**src/rtl/matrix_io_pkg.sv**
```systemverilog
// matrix_io_pkg
// Shared types and constants for the 3x3 matrix streaming controller and the
// matrix_mult engine it drives: FSM state enum, operand/result widths, stream
// lengths, and a helper that picks one output byte out of an 18-bit result.
package matrix_io_pkg;

  localparam int N             = 3;
  localparam int NUM_ELEMS     = N * N;
  localparam int NUM_IN_BYTES  = 18;
  localparam int NUM_OUT_BYTES = 27;
  localparam int ELEM_W        = 8;
  localparam int RES_W         = 18;

  typedef enum logic [1:0] {
    LOAD  = 2'd0,
    START = 2'd1,
    WAIT  = 2'd2,
    SEND  = 2'd3
  } state_e;

  // part 0: bits [7:0], part 1: bits [15:8], part 2: zero-padded bits [17:16]
  function automatic logic [7:0] res_byte(input logic [RES_W-1:0] w,
                                          input logic [1:0]       part);
    case (part)
      2'd0:    res_byte = w[7:0];
      2'd1:    res_byte = w[15:8];
      default: res_byte = {6'b0, w[17:16]};
    endcase
  endfunction

endpackage

```
**src/rtl/matrix_stream_ctrl.sv**
```systemverilog
// matrix_stream_ctrl
// Byte-stream front end for matrix_mult. Collects 18 operand bytes (A then B,
// row-major), pulses mm_enable, waits for a low-then-high mm_done, captures the
// nine 18-bit results and streams them out as 27 bytes (LSB, mid, top 2 bits).
// A WAIT that lasts DONE_TIMEOUT cycles sets the sticky err flag and returns
// to LOAD.
// Ports:
//   clk, reset (async active-low)
//   in_data/in_valid/in_ready      operand byte stream, accepted only in LOAD
//   out_data/out_valid/out_ready   result byte stream, driven only in SEND
//   mm_enable, mm_A, mm_B          start pulse and operands to matrix_mult
//   mm_C, mm_done                  result and completion from matrix_mult
//   busy                           high outside LOAD
//   err                            sticky timeout flag
//
// state | meaning
// LOAD  | accepting operand bytes 0..17
// START | one-cycle mm_enable pulse, operands frozen
// WAIT  | waiting for mm_done low-then-high, timeout counter running
// SEND  | emitting the 27 captured result bytes
module matrix_stream_ctrl
  import matrix_io_pkg::*;
#(
  parameter int DONE_TIMEOUT = 32
) (
  input  logic                               clk,
  input  logic                               reset,
  input  logic [ELEM_W-1:0]                  in_data,
  input  logic                               in_valid,
  output logic                               in_ready,
  output logic [7:0]                         out_data,
  output logic                               out_valid,
  input  logic                               out_ready,
  output logic                               mm_enable,
  output logic [NUM_ELEMS-1:0][ELEM_W-1:0]   mm_A,
  output logic [NUM_ELEMS-1:0][ELEM_W-1:0]   mm_B,
  input  logic [NUM_ELEMS-1:0][RES_W-1:0]    mm_C,
  input  logic                               mm_done,
  output logic                               busy,
  output logic                               err
);

  localparam int TW = $clog2(DONE_TIMEOUT + 1);

  state_e                            state_q;
  logic [4:0]                        in_cnt_q;
  logic [TW-1:0]                     wait_cnt_q;
  logic [3:0]                        word_q;
  logic [1:0]                        part_q;
  logic                              seen_low_q;
  logic [NUM_ELEMS-1:0][ELEM_W-1:0]  a_q, b_q;
  logic [NUM_ELEMS-1:0][RES_W-1:0]   c_q;
  logic                              mm_enable_q;
  logic                              out_valid_q;
  logic [7:0]                        out_data_q;
  logic                              err_q;

  logic [3:0]                        word_d;
  logic [1:0]                        part_d;
  logic                              last_byte;

  always_comb begin
    part_d    = (part_q == 2'd2) ? 2'd0 : part_q + 2'd1;
    word_d    = (part_q == 2'd2) ? word_q + 4'd1 : word_q;
    last_byte = (word_q == 4'(NUM_ELEMS - 1)) && (part_q == 2'd2);
  end

  always_ff @(posedge clk or negedge reset) begin
    if (!reset) begin
      state_q     <= LOAD;
      in_cnt_q    <= '0;
      wait_cnt_q  <= '0;
      word_q      <= '0;
      part_q      <= '0;
      seen_low_q  <= 1'b0;
      a_q         <= '0;
      b_q         <= '0;
      c_q         <= '0;
      mm_enable_q <= 1'b0;
      out_valid_q <= 1'b0;
      out_data_q  <= '0;
      err_q       <= 1'b0;
    end else begin
      mm_enable_q <= 1'b0;
      unique case (state_q)
        LOAD: begin
          if (in_valid) begin
            for (int k = 0; k < NUM_ELEMS; k++) begin
              if (in_cnt_q == 5'(k))             a_q[k] <= in_data;
              if (in_cnt_q == 5'(k + NUM_ELEMS)) b_q[k] <= in_data;
            end
            if (in_cnt_q == 5'(NUM_IN_BYTES - 1)) begin
              in_cnt_q    <= '0;
              seen_low_q  <= 1'b0;
              mm_enable_q <= 1'b1;
              state_q     <= START;
            end else begin
              in_cnt_q <= in_cnt_q + 5'd1;
            end
          end
        end
        START: begin
          if (!mm_done) seen_low_q <= 1'b1;
          wait_cnt_q <= '0;
          state_q    <= WAIT;
        end
        WAIT: begin
          // A done that was already high at START is a stale completion; only
          // a rising done after a sampled low belongs to this job.
          if (mm_done && seen_low_q) begin
            c_q         <= mm_C;
            out_data_q  <= res_byte(mm_C[0], 2'd0);
            out_valid_q <= 1'b1;
            word_q      <= '0;
            part_q      <= '0;
            state_q     <= SEND;
          end else begin
            if (!mm_done) seen_low_q <= 1'b1;
            if (wait_cnt_q == TW'(DONE_TIMEOUT - 1)) begin
              err_q    <= 1'b1;
              in_cnt_q <= '0;
              state_q  <= LOAD;
            end else begin
              wait_cnt_q <= wait_cnt_q + 1'b1;
            end
          end
        end
        SEND: begin
          if (out_ready) begin
            if (last_byte) begin
              out_valid_q <= 1'b0;
              out_data_q  <= '0;
              word_q      <= '0;
              part_q      <= '0;
              in_cnt_q    <= '0;
              state_q     <= LOAD;
            end else begin
              word_q     <= word_d;
              part_q     <= part_d;
              out_data_q <= res_byte(c_q[word_d], part_d);
            end
          end
        end
      endcase
    end
  end

  assign in_ready  = (state_q == LOAD);
  assign busy      = (state_q != LOAD);
  assign mm_enable = mm_enable_q;
  assign mm_A      = a_q;
  assign mm_B      = b_q;
  assign out_valid = out_valid_q;
  assign out_data  = out_data_q;
  assign err       = err_q;

endmodule

```
**config.mk**
```make
export PLATFORM = ihp-sg13g2
export DESIGN_NAME = matrix_stream_ctrl
export DESIGN_NICKNAME = d
export VERILOG_FILES = /design/src/rtl/matrix_io_pkg.sv /design/src/rtl/matrix_stream_ctrl.sv
export SDC_FILE = /design/constraint.sdc
export NUM_CORES = 1
export LEC_CHECK = 0
export ABC_AREA = 1
export BUFFER_PORTS_ARGS = -buffer_cell sg13g2_buf_2
export CORE_ASPECT_RATIO = 1.5
export CORE_MARGIN = 20
export CORE_UTILIZATION = 30
export CTS_BUF_LIST = sg13g2_buf_4 sg13g2_buf_8
export DETAILED_ROUTE_END_ITERATION = 7
export SLEW_MARGIN = 20
export SYNTH_ARGS = -nofsm -noshare
export SYNTH_HDL_FRONTEND = slang
export SYNTH_SLANG_ARGS = --single-unit
```
**constraint.sdc**
```tcl
create_clock -name clk -period 1.71 [get_ports clk]
set_clock_uncertainty 0.15 [all_clocks]
set_input_delay 0.0855 -clock clk [delete_from_list [all_inputs] [get_ports clk]]
set_output_delay 0.0855 -clock clk [all_outputs]
set_load 0.005 [all_outputs]
```
==> results.json, run 1 <==
{
  "status": "finished, final reports clean",
  "synth_seq_area_share": 0.608,
  "path_cells": "inv_2 > nand3_1 > buf_2 > nand2_1 > nand2_2 > buf_2 > buf_8 > buf_8 > nand3_1 > a21oi_1 > o21ai_1 > nand3_1 > nand2_1 > nand2_1",
  "p_clk_frac": 0.156,
  "layout.cells.non_filler": 2318,
  "routed_wl_um": 79600,
  "power_density_mw_per_mm2": 813,
  "n_antenna_cell": 0,
  "grt_pass1_wl_um": 114000,
  "cts_buffer_depth": 3,
  "required_ns": 1.75,
  "final_cell_mix": "nand2_1 (379), buf_2 (374), dfrbpq_1 (334), o21ai_1 (298), buf_1 (184)",
  "hpwl_um": 62100,
  "initial_core_util": 0.305,
  "die_h_um": 409,
  "hp-class": "input port to async pin",
  "io-pin-count": 332,
  "drc": 0,
  "wire_per_inst_um": 34.4,
  "synth_warnings": 1,
  "clkTransAtPathRegs_ns": 0.03,
  "grt_start_max_net_pins": 9,
  "use_metal4": 0.00769,
  "routabilityCongestion": 0.623,
  "ir_drop_mv": 12.1,
  "avgViaCountPerCell": 6.12,
  "areaGrowthSynthToFinish_pct": 32.4,
  "synth.avg_cell_area_sq_um": 17.1,
  "end_kind": "register",
  "critPathArrivalTime_ns": 1.70,
  "grt_pass1_vias": 14400,
  "fill_cells": 5297,
  "path_max_fanout": 8,
  "final_common_cell": "nand2_1",
  "h-tree-depth": 3,
  "fin_nets": 2487,
  "synth.distinct_cells": 28,
  "setup_viol": 0,
  "drtPass1Iterations": 5,
  "grt_overflow": 0,
  "switching_share": 0.261,
  "combPwrFrac": 0.268,
  "fin_crit_ns": 1.66,
  "p_sw_uw": 7630,
  "dp.cells": 2079,
  "tap_cells": 0,
  "rows": 96,
  "grtUsageTotal": 0.0870,
  "worstSetupPathType": "register to register",
  "drt_iter0_markers": 968,
  "cts_tree": "done",
  "core-area_sq_mm": 0.0890,
  "grt_antenna_before_repair": 0,
  "fin_util": 0.404,
  "clk_latency_ns": 0.31,
  "maxSlewHeadroom": 0.852,
  "whs_ns": 0.0774,
  "leakagePower_uw": 3.59,
  "power_uw": 29200,
  "maxCapViolations": 0,
  "path_delay_family": "simple AND/OR/NAND/NOR gates",
  "die_x_um": 286,
  "synthCells": 1586,
  "startpoint_type": "register",
  "die-area_sq_mm": 0.117,
  "p_int_uw": 21600,
  "cp_slowest_cell": "dfrbpq_2",
  "numPortBuffers": 331,
  "period_share": 0.968,
  "hold_viol_final": 0,
  "drv_fanout": 0,
  "cts_buffers": 52,
  "cts.sinks": 337,
  "ys_seq_elements": 337,
  "drive_above_1_share": 0.221,
  "globalRoute.busiestLayer": "Metal2",
  "path_buf_inv": 5,
  "grtUsagemetal2": 0.196,
  "ant_nets": 0,
  "metal3_usage": 0.149,
  "cpPeakStageDelay_ns": 0.19,
  "seqPwrFrac": 0.576,
  "synth.cell_area_sq_mm": 0.0272,
  "fmax_mhz": 604,
  "tightestPinTransition_ns": 0.371,
  "drv_slew": 0,
  "root_buffer": "buf_8",
  "vias": 14200,
  "rsz0062_at_grt": "true",
  "synth_nets": 1761
}
-- synthesized netlist by cell type (all sizes together) --
cell type,number,area share
nor3,8,0.0035
buf,91,0.030
dfrbpq,337,0.61
nand3b,4,0.0019
xnor2,2,0.0011
a21o,1,0.00047
nor2b,6,0.0021
a22oi,7,0.0028
nand2,403,0.11
nor4,2,0.00080
inv,155,0.031
nand2b,11,0.0037
a21oi,83,0.028
o21ai,298,0.10
a221oi,1,0.00053
nand4,4,0.0016
nand3,69,0.023
mux2,58,0.039
nor2,46,0.013
-- layout make-up --
cell class              instances  area, sq um  share of cell area
clock buffers                  58         1370              0.0380
clock inverters                 2         14.5            0.000404
inverters                     155          858              0.0239
multi-input cells            1003         9030               0.251
flip-flops and latches        337        16500               0.459
repair buffers                763         8180               0.227
-- cells by family after synthesis --
kind of cell	synth area share
multiplexers	0.0387
AO/OA/AOI/OAI	0.131
AND/OR/NAND/NOR	0.160
flip-flops	0.608
XOR/XNOR	0.00107
buffers and inverters	0.0615
-- stage by stage --
stage                     setup TNS, ns  setup slack (ns)  area, sq um
after floorplan                       0             0.213        27200
after global placement          -0.0821           -0.0821        31600
after detailed placement         -0.111            -0.111        31600
after CTS                             0           0.00289        35800
after global routing            -0.0588           -0.0506        36000
final                                 0            0.0542        36000
-- power groups by stage --
stage | registers (uW) | clock network, uW | logic [uW]
detailed placement | 16900 | 0 | 7440
CTS | 16800 | 4580 | 7730
global route | 17100 | 4870 | 8620
finish | 16800 | 4560 | 7850
global placement | 16900 | 0 | 7250
floorplan | 16400 | 0 | 3960
-- per-layer routing --
metal / wire (um) / share of wire
Metal4: 4170 / 0.052
Metal2: 36700 / 0.46
Metal5: 49 / 0.00062
Metal3: 38700 / 0.49
-- sequential cells by signal (all words and copies together), names as in the netlist --
register    count
mm_A           72
c_q           162
err             1
out_valid       1
mm_enable       1
in_cnt_q        5
wait_cnt_q      6
out_data        8
word_q          4
state_q         2
mm_B           72
part_q          2
seen_low_q      1
-- what timing repair did --
item | in CTS | in global routing
setup buffers | 1 | 6
pin swaps | 1 | 8
setup endpoints to repair | 1 | 95
resized for setup | 3 | 27
hold buffers | 173 | 0
hold endpoints to repair | 209 | 0
-- path summary, 6_finish.rpt --
kind | start | end | slack [ns] | cells past startpoint
min in group clk | mm_A[9] | mm_A[9] | 0.14 | 2
min | reset | mm_B[21] | 0.08 | 2
max | part_q[0] | out_data[2] | 0.05 | 14
max in group asynchronous | reset | c_q[95] | 0.83 | 4
min reg2reg | mm_A[9] | mm_A[9] | 0.14 | 2
max reg2reg | part_q[0] | out_data[2] | 0.05 | 14
Note: power is estimated with default switching activity, not from simulation.
==> run 2: changes to the inputs <==
--- a/config.mk
+++ b/config.mk
@@ -7,7 +7,7 @@
 export LEC_CHECK = 0
 export ABC_AREA = 1
 export BUFFER_PORTS_ARGS = -buffer_cell sg13g2_buf_2
-export CORE_ASPECT_RATIO = 1.5
+export CORE_ASPECT_RATIO = 0.7
 export CORE_MARGIN = 20
 export CORE_UTILIZATION = 30
 export CTS_BUF_LIST = sg13g2_buf_4 sg13g2_buf_8
==> constraint.sdc (replaced) <==
create_clock -name clk -period 1.8 [get_ports clk]
set_clock_uncertainty 0.15 [all_clocks]
set_input_delay 0.09 -clock clk [delete_from_list [all_inputs] [get_ports clk]]
set_output_delay 0.09 -clock clk [all_outputs]
set_load 0.005 [all_outputs]
==> results.json, run 2 (synthesis results as in run 1) <==
{
  "cp_slowest_cell": "o21ai_1",
  "ant_nets": 0,
  "clk_latency_ns": 0.31,
  "final_cell_mix": "nand2_1 (379), buf_2 (350), dfrbpq_1 (334), o21ai_1 (298), buf_1 (213)",
  "dp.cells": 2077,
  "seqPwrFrac": 0.577,
  "setup_viol": 1,
  "required_ns": 1.84,
  "areaGrowthSynthToFinish_pct": 31.6,
  "setup_tns_ns": -0.000913,
  "drtPass1Iterations": 5,
  "wl_metal2_um": 44500,
  "hpwl_um": 61600,
  "routabilityCongestion": 0.495,
  "final_common_cell": "nand2_1",
  "wl_metal3_um": 30600,
  "rsz0062_at_grt": "true",
  "cts.sinks": 337,
  "status": "finished, violations left",
  "n_antenna_cell": 0,
  "cts_buffer_depth": 3,
  "leakagePower_uw": 3.52,
  "grt_pass1_vias": 14300,
  "p_sw_uw": 7240,
  "maxSlewHeadroom": 0.841,
  "die_h_um": 292,
  "cts_buffers": 52,
  "drv_slew": 0,
  "clkTransAtPathRegs_ns": 0.04,
  "switching_share": 0.262,
  "routed_wl_um": 79600,
  "hp-class": "input port to async pin",
  "tightestPinTransition_ns": 0.398,
  "largest_register_ffs": 162,
  "drt_iter0_markers": 1008,
  "whs_ns": 0.0442,
  "root_buffer": "buf_8",
  "violations": "setup timing",
  "hold_viol_final": 0,
  "vias": 14400,
  "fin_crit_ns": 1.80,
  "tap_cells": 0,
  "grt_overflow": 0,
  "period_share": 1.00,
  "rows": 65,
  "fmax_mhz": 555,
  "largest_register": "c_q",
  "worstSetupPathType": "register to register",
  "layout.cells.non_filler": 2313,
  "power_uw": 27700,
  "drc": 0,
  "critPathArrivalTime_ns": 1.84,
  "io-pin-count": 332,
  "initial_core_util": 0.308,
  "wl_metal4_um": 4230,
  "cts_tree": "done",
  "p_clk_frac": 0.156,
  "drv_fanout": 0,
  "core-area_sq_mm": 0.0882,
  "p_int_uw": 20400,
  "fin_nets": 2483,
  "maxCapViolations": 0,
  "grt_antenna_before_repair": 0,
  "drive_above_1_share": 0.205,
  "combPwrFrac": 0.267,
  "fin_ws_ns": -0.000913,
  "pre_cts_ws_ns": 0.00632,
  "avgViaCountPerCell": 6.21,
  "numPortBuffers": 331,
  "die_x_um": 400,
  "die-area_sq_mm": 0.117,
  "power_density_mw_per_mm2": 774,
  "cpPeakStageDelay_ns": 0.22,
  "grtUsageTotal": 0.0861,
  "end_kind": "register",
  "ir_drop_mv": 10.6,
  "grt_start_max_net_pins": 9,
  "grt_pass1_wl_um": 114000,
  "wire_per_inst_um": 34.4,
  "path_max_fanout": 8,
  "h-tree-depth": 3,
  "startpoint_type": "register",
  "path_cells": "inv_2 > nand3_1 > buf_2 > nand2_1 > nand2_2 > buf_8 > buf_4 > buf_8 > nand3_1 > a21oi_1 > o21ai_1 > nand3_1 > nand2_1 > nand2_1"
}
-- run 2: cell types whose count changed in the layout (fill, tap and decap cells not counted), sizes merged --
| cell | before | now |
|---|---|---|
| buf | 648 | 644 |
| dlygate4sd3 | 173 | 172 |
-- run 2: final timing paths --
check	slack [ns]	depth (start not counted)	end	from
max	-0.0009	14	out_data[5]	part_q[0]
min	0.04	2	mm_A[24]	reset
max reg2reg	-0.0009	14	out_data[5]	part_q[0]
min reg2reg	0.14	2	wait_cnt_q[2]	wait_cnt_q[2]
max in group asynchronous	0.87	5	mm_A[57]	reset
min in group clk	0.05	3	mm_A[68]	in_data[4]
-- run 2: per-stage QoR --
step | cell area [sq um] | utilization
4_1_cts | 35600 | 0.404
5_1_grt | 35700 | 0.405
2_1_floorplan | 27200 | -
6_report | 35700 | 0.405
3_3_place_gp | 31400 | 0.356
3_5_place_dp | 31400 | 0.356
-- run 2: worst max-delay path, delay by kind of cell (launching register included) --
family	cells	cell delay [ns]
simple gates	7	0.58
flops	1	0.20
compound gates	2	0.30
buf+inv	5	0.44
-- run 2: metal layers --
| metal | GRT usage | share of wire | vias to the layer above |
|---|---|---|---|
| Metal1 | - | - | 6914 |
| Metal2 | 0.227 | 0.56 | 6913 |
| Metal3 | 0.122 | 0.38 | 516 |
| Metal4 | 0.00540 | 0.053 | 12 |
| Metal5 | 0.00119 | 0.0038 | - |
-- run 2: area by class of cell --
cell class | count | area [sq um]
Inverter | 155 | 858
Multi-Input combinational cell | 1003 | 9010
Fill cell | 5395 | 52500
Clock inverter | 2 | 23.6
Clock buffer | 57 | 1340
Sequential cell | 337 | 16500
Timing Repair Buffer | 759 | 8000
-- run 2: power by group through the flow --
stage	clock, uW	combinational (uW)	sequential (uW)
after floorplan	0	3770	15600
after global placement	0	6870	16000
after detailed placement	0	6960	16000
after CTS	4320	7260	15900
after global routing	4570	8100	16100
final	4320	7380	16000
-- run 2: timing repair --
action | 4_1_cts | 5_1_grt
endpoints found under the hold margin | 193 | 0
resized for setup | 3 | 18
endpoints found under the setup margin | 1 | 13
hold buffers | 172 | 0
setup buffers | 0 | 6
pin swaps | 2 | 11
==> run 3: changes to the inputs <==
==> constraint.sdc (replaced) <==
create_clock -name clk -period 2.25 [get_ports clk]
set_clock_uncertainty 0.15 [all_clocks]
set_input_delay 0.1125 -clock clk [delete_from_list [all_inputs] [get_ports clk]]
set_output_delay 0.1125 -clock clk [all_outputs]
set_load 0.005 [all_outputs]
==> results.json, run 3 (synthesis results as in run 1) <==
{
  "die-area_sq_mm": 0.117,
  "setup_viol": 0,
  "setup_tns_ns": 0,
  "cts.sinks": 337,
  "io-pin-count": 332,
  "rr_worst_depth": 14,
  "areaGrowthSynthToFinish_pct": 29.4,
  "n_antenna_cell": 0,
  "avgViaCountPerCell": 6.22,
  "maxSlewHeadroom": 0.800,
  "rsz0062_at_grt": "false",
  "vias": 14100,
  "worstSetupPathType": "register to register",
  "startpoint_type": "register",
  "final_cell_mix": "nand2_1 (384), buf_2 (338), dfrbpq_1 (337), o21ai_1 (298), buf_1 (201)",
  "cts_resized": 0,
  "grt_pass1_wl_um": 113000,
  "root_buffer": "buf_8",
  "largest_register": "c_q",
  "grt_overflow": 0,
  "power_density_mw_per_mm2": 625,
  "drive_above_1_share": 0.190,
  "crit_path_start": "word_q[0]",
  "tightestPinTransition_ns": 0.501,
  "period_share": 0.890,
  "fmax_mhz": 499,
  "rrSetupSlack_ns": 0.25,
  "r2r_start": "word_q[0]",
  "status": "finished, final reports clean",
  "grtUsageTotal": 0.0854,
  "ir_drop_mv": 12.9,
  "critPathArrivalTime_ns": 2.06,
  "required_ns": 2.31,
  "path_max_fanout": 8,
  "cts_buffer_depth": 3,
  "final_common_cell": "nand2_1",
  "h-tree-depth": 3,
  "routabilityCongestion": 0.525,
  "cts_buffers": 52,
  "grt_start_max_net_pins": 9,
  "rr_endpoint": "out_data[7]",
  "cts_tree": "done",
  "core-area_sq_mm": 0.0882,
  "end_kind": "register",
  "leakagePower_uw": 3.56,
  "tap_cells": 0,
  "drc": 0,
  "largest_register_ffs": 162,
  "wire_per_inst_um": 34.9,
  "ant_nets": 0,
  "hp-class": "input port to async pin",
  "drtPass1Iterations": 5,
  "die_h_um": 292,
  "hold_viol_final": 0,
  "fin_crit_ns": 2.00,
  "clkTransAtPathRegs_ns": 0.04,
  "clk_latency_ns": 0.32,
  "drt_iter0_markers": 1052,
  "die_x_um": 400,
  "fin_nets": 2439,
  "maxCapViolations": 0,
  "numPortBuffers": 331,
  "cts_setup_buffers": 0,
  "rows": 65,
  "power_uw": 22000,
  "grt_pass1_vias": 14300,
  "routed_wl_um": 79200,
  "drv_slew": 0,
  "hpwl_um": 62100,
  "initial_core_util": 0.308,
  "drv_fanout": 0,
  "grt_antenna_before_repair": 0
}
==> run 3: changes by cell type in the layout (fill, tap and decap cells not counted), moves of 2 or more <==
cell      before  now
buf_1        213  201
buf_2        350  338
buf_4         11    0
buf_8         70   60
dfrbpq_1     334  337
dfrbpq_2       3    0
inv_2          2    4
nand2_1      379  384
nand2_2       24   19
==> run 3: worst max path at each step <==
stage	endpoint	slack [ns]
after floorplan	out_data[7]	0.75
after global placement	out_data[7]	0.38
after detailed placement	out_data[7]	0.31
after CTS	out_data[7]	0.31
after global routing	out_data[7]	0.11
final	out_data[7]	0.25
==> run 3: cell type report <==
class | count | area, sq um
fillers | 5392 | 53100
flip-flops and latches | 337 | 16500
multi-input cells | 1003 | 8980
repair buffers | 715 | 7420
clock buffers | 57 | 1340
inverters | 155 | 855
clock inverters | 3 | 23.6
==> run 3: metal layers <==
metal / GRT usage / share of wire / up-vias / routed length (um)
Metal1: - / - / 6812 / -
Metal2: 0.219 / 0.55 / 6835 / 43600
Metal3: 0.128 / 0.41 / 465 / 32100
Metal4: 0.00410 / 0.042 / 11 / 3320
Metal5: 0.000407 / 0.0018 / - / 141
==> run 3: repair_timing <==
item	in CTS	in global routing
setup endpoints to repair	0	0
hold buffers	173	0
endpoints found under the hold margin	199	0
==> run 3: stage by stage <==
stage               cell area (sq um)   util  cells  hold WS (ns)  setup slack (ns)
floorplan                       27200      -   1586        0.0595             0.753
global placement                30900  0.351   2037         0.127             0.382
detailed placement              30900  0.351   2037         0.130             0.311
CTS                             35100  0.398   2270        0.0189             0.308
global route                    35100  0.398   2270        0.0109             0.110
finish                          35100  0.398   2270        0.0252             0.247
==> run 3: critical path, stage by stage, from the launching register on <==
cell and delay, ns:
dfrbpq_1 0.23, nand3_1 0.24, nand2_1 0.17, buf_2 0.18, buf_1 0.19, buf_1 0.15, nand2_1 0.10, nand3_1 0.08
nand2_1 0.06, nand2_1 0.04, nand2_1 0.08, nand2_1 0.05, nand3_1 0.08, nand2b_1 0.06, nand2_2 0.04
==> run 3: power breakdown <==
group          internal (uW)  switching (uW)  total, uW
clock network           1870            1560       3440
registers              11800             968      12800
logic                   2480            3260       5740
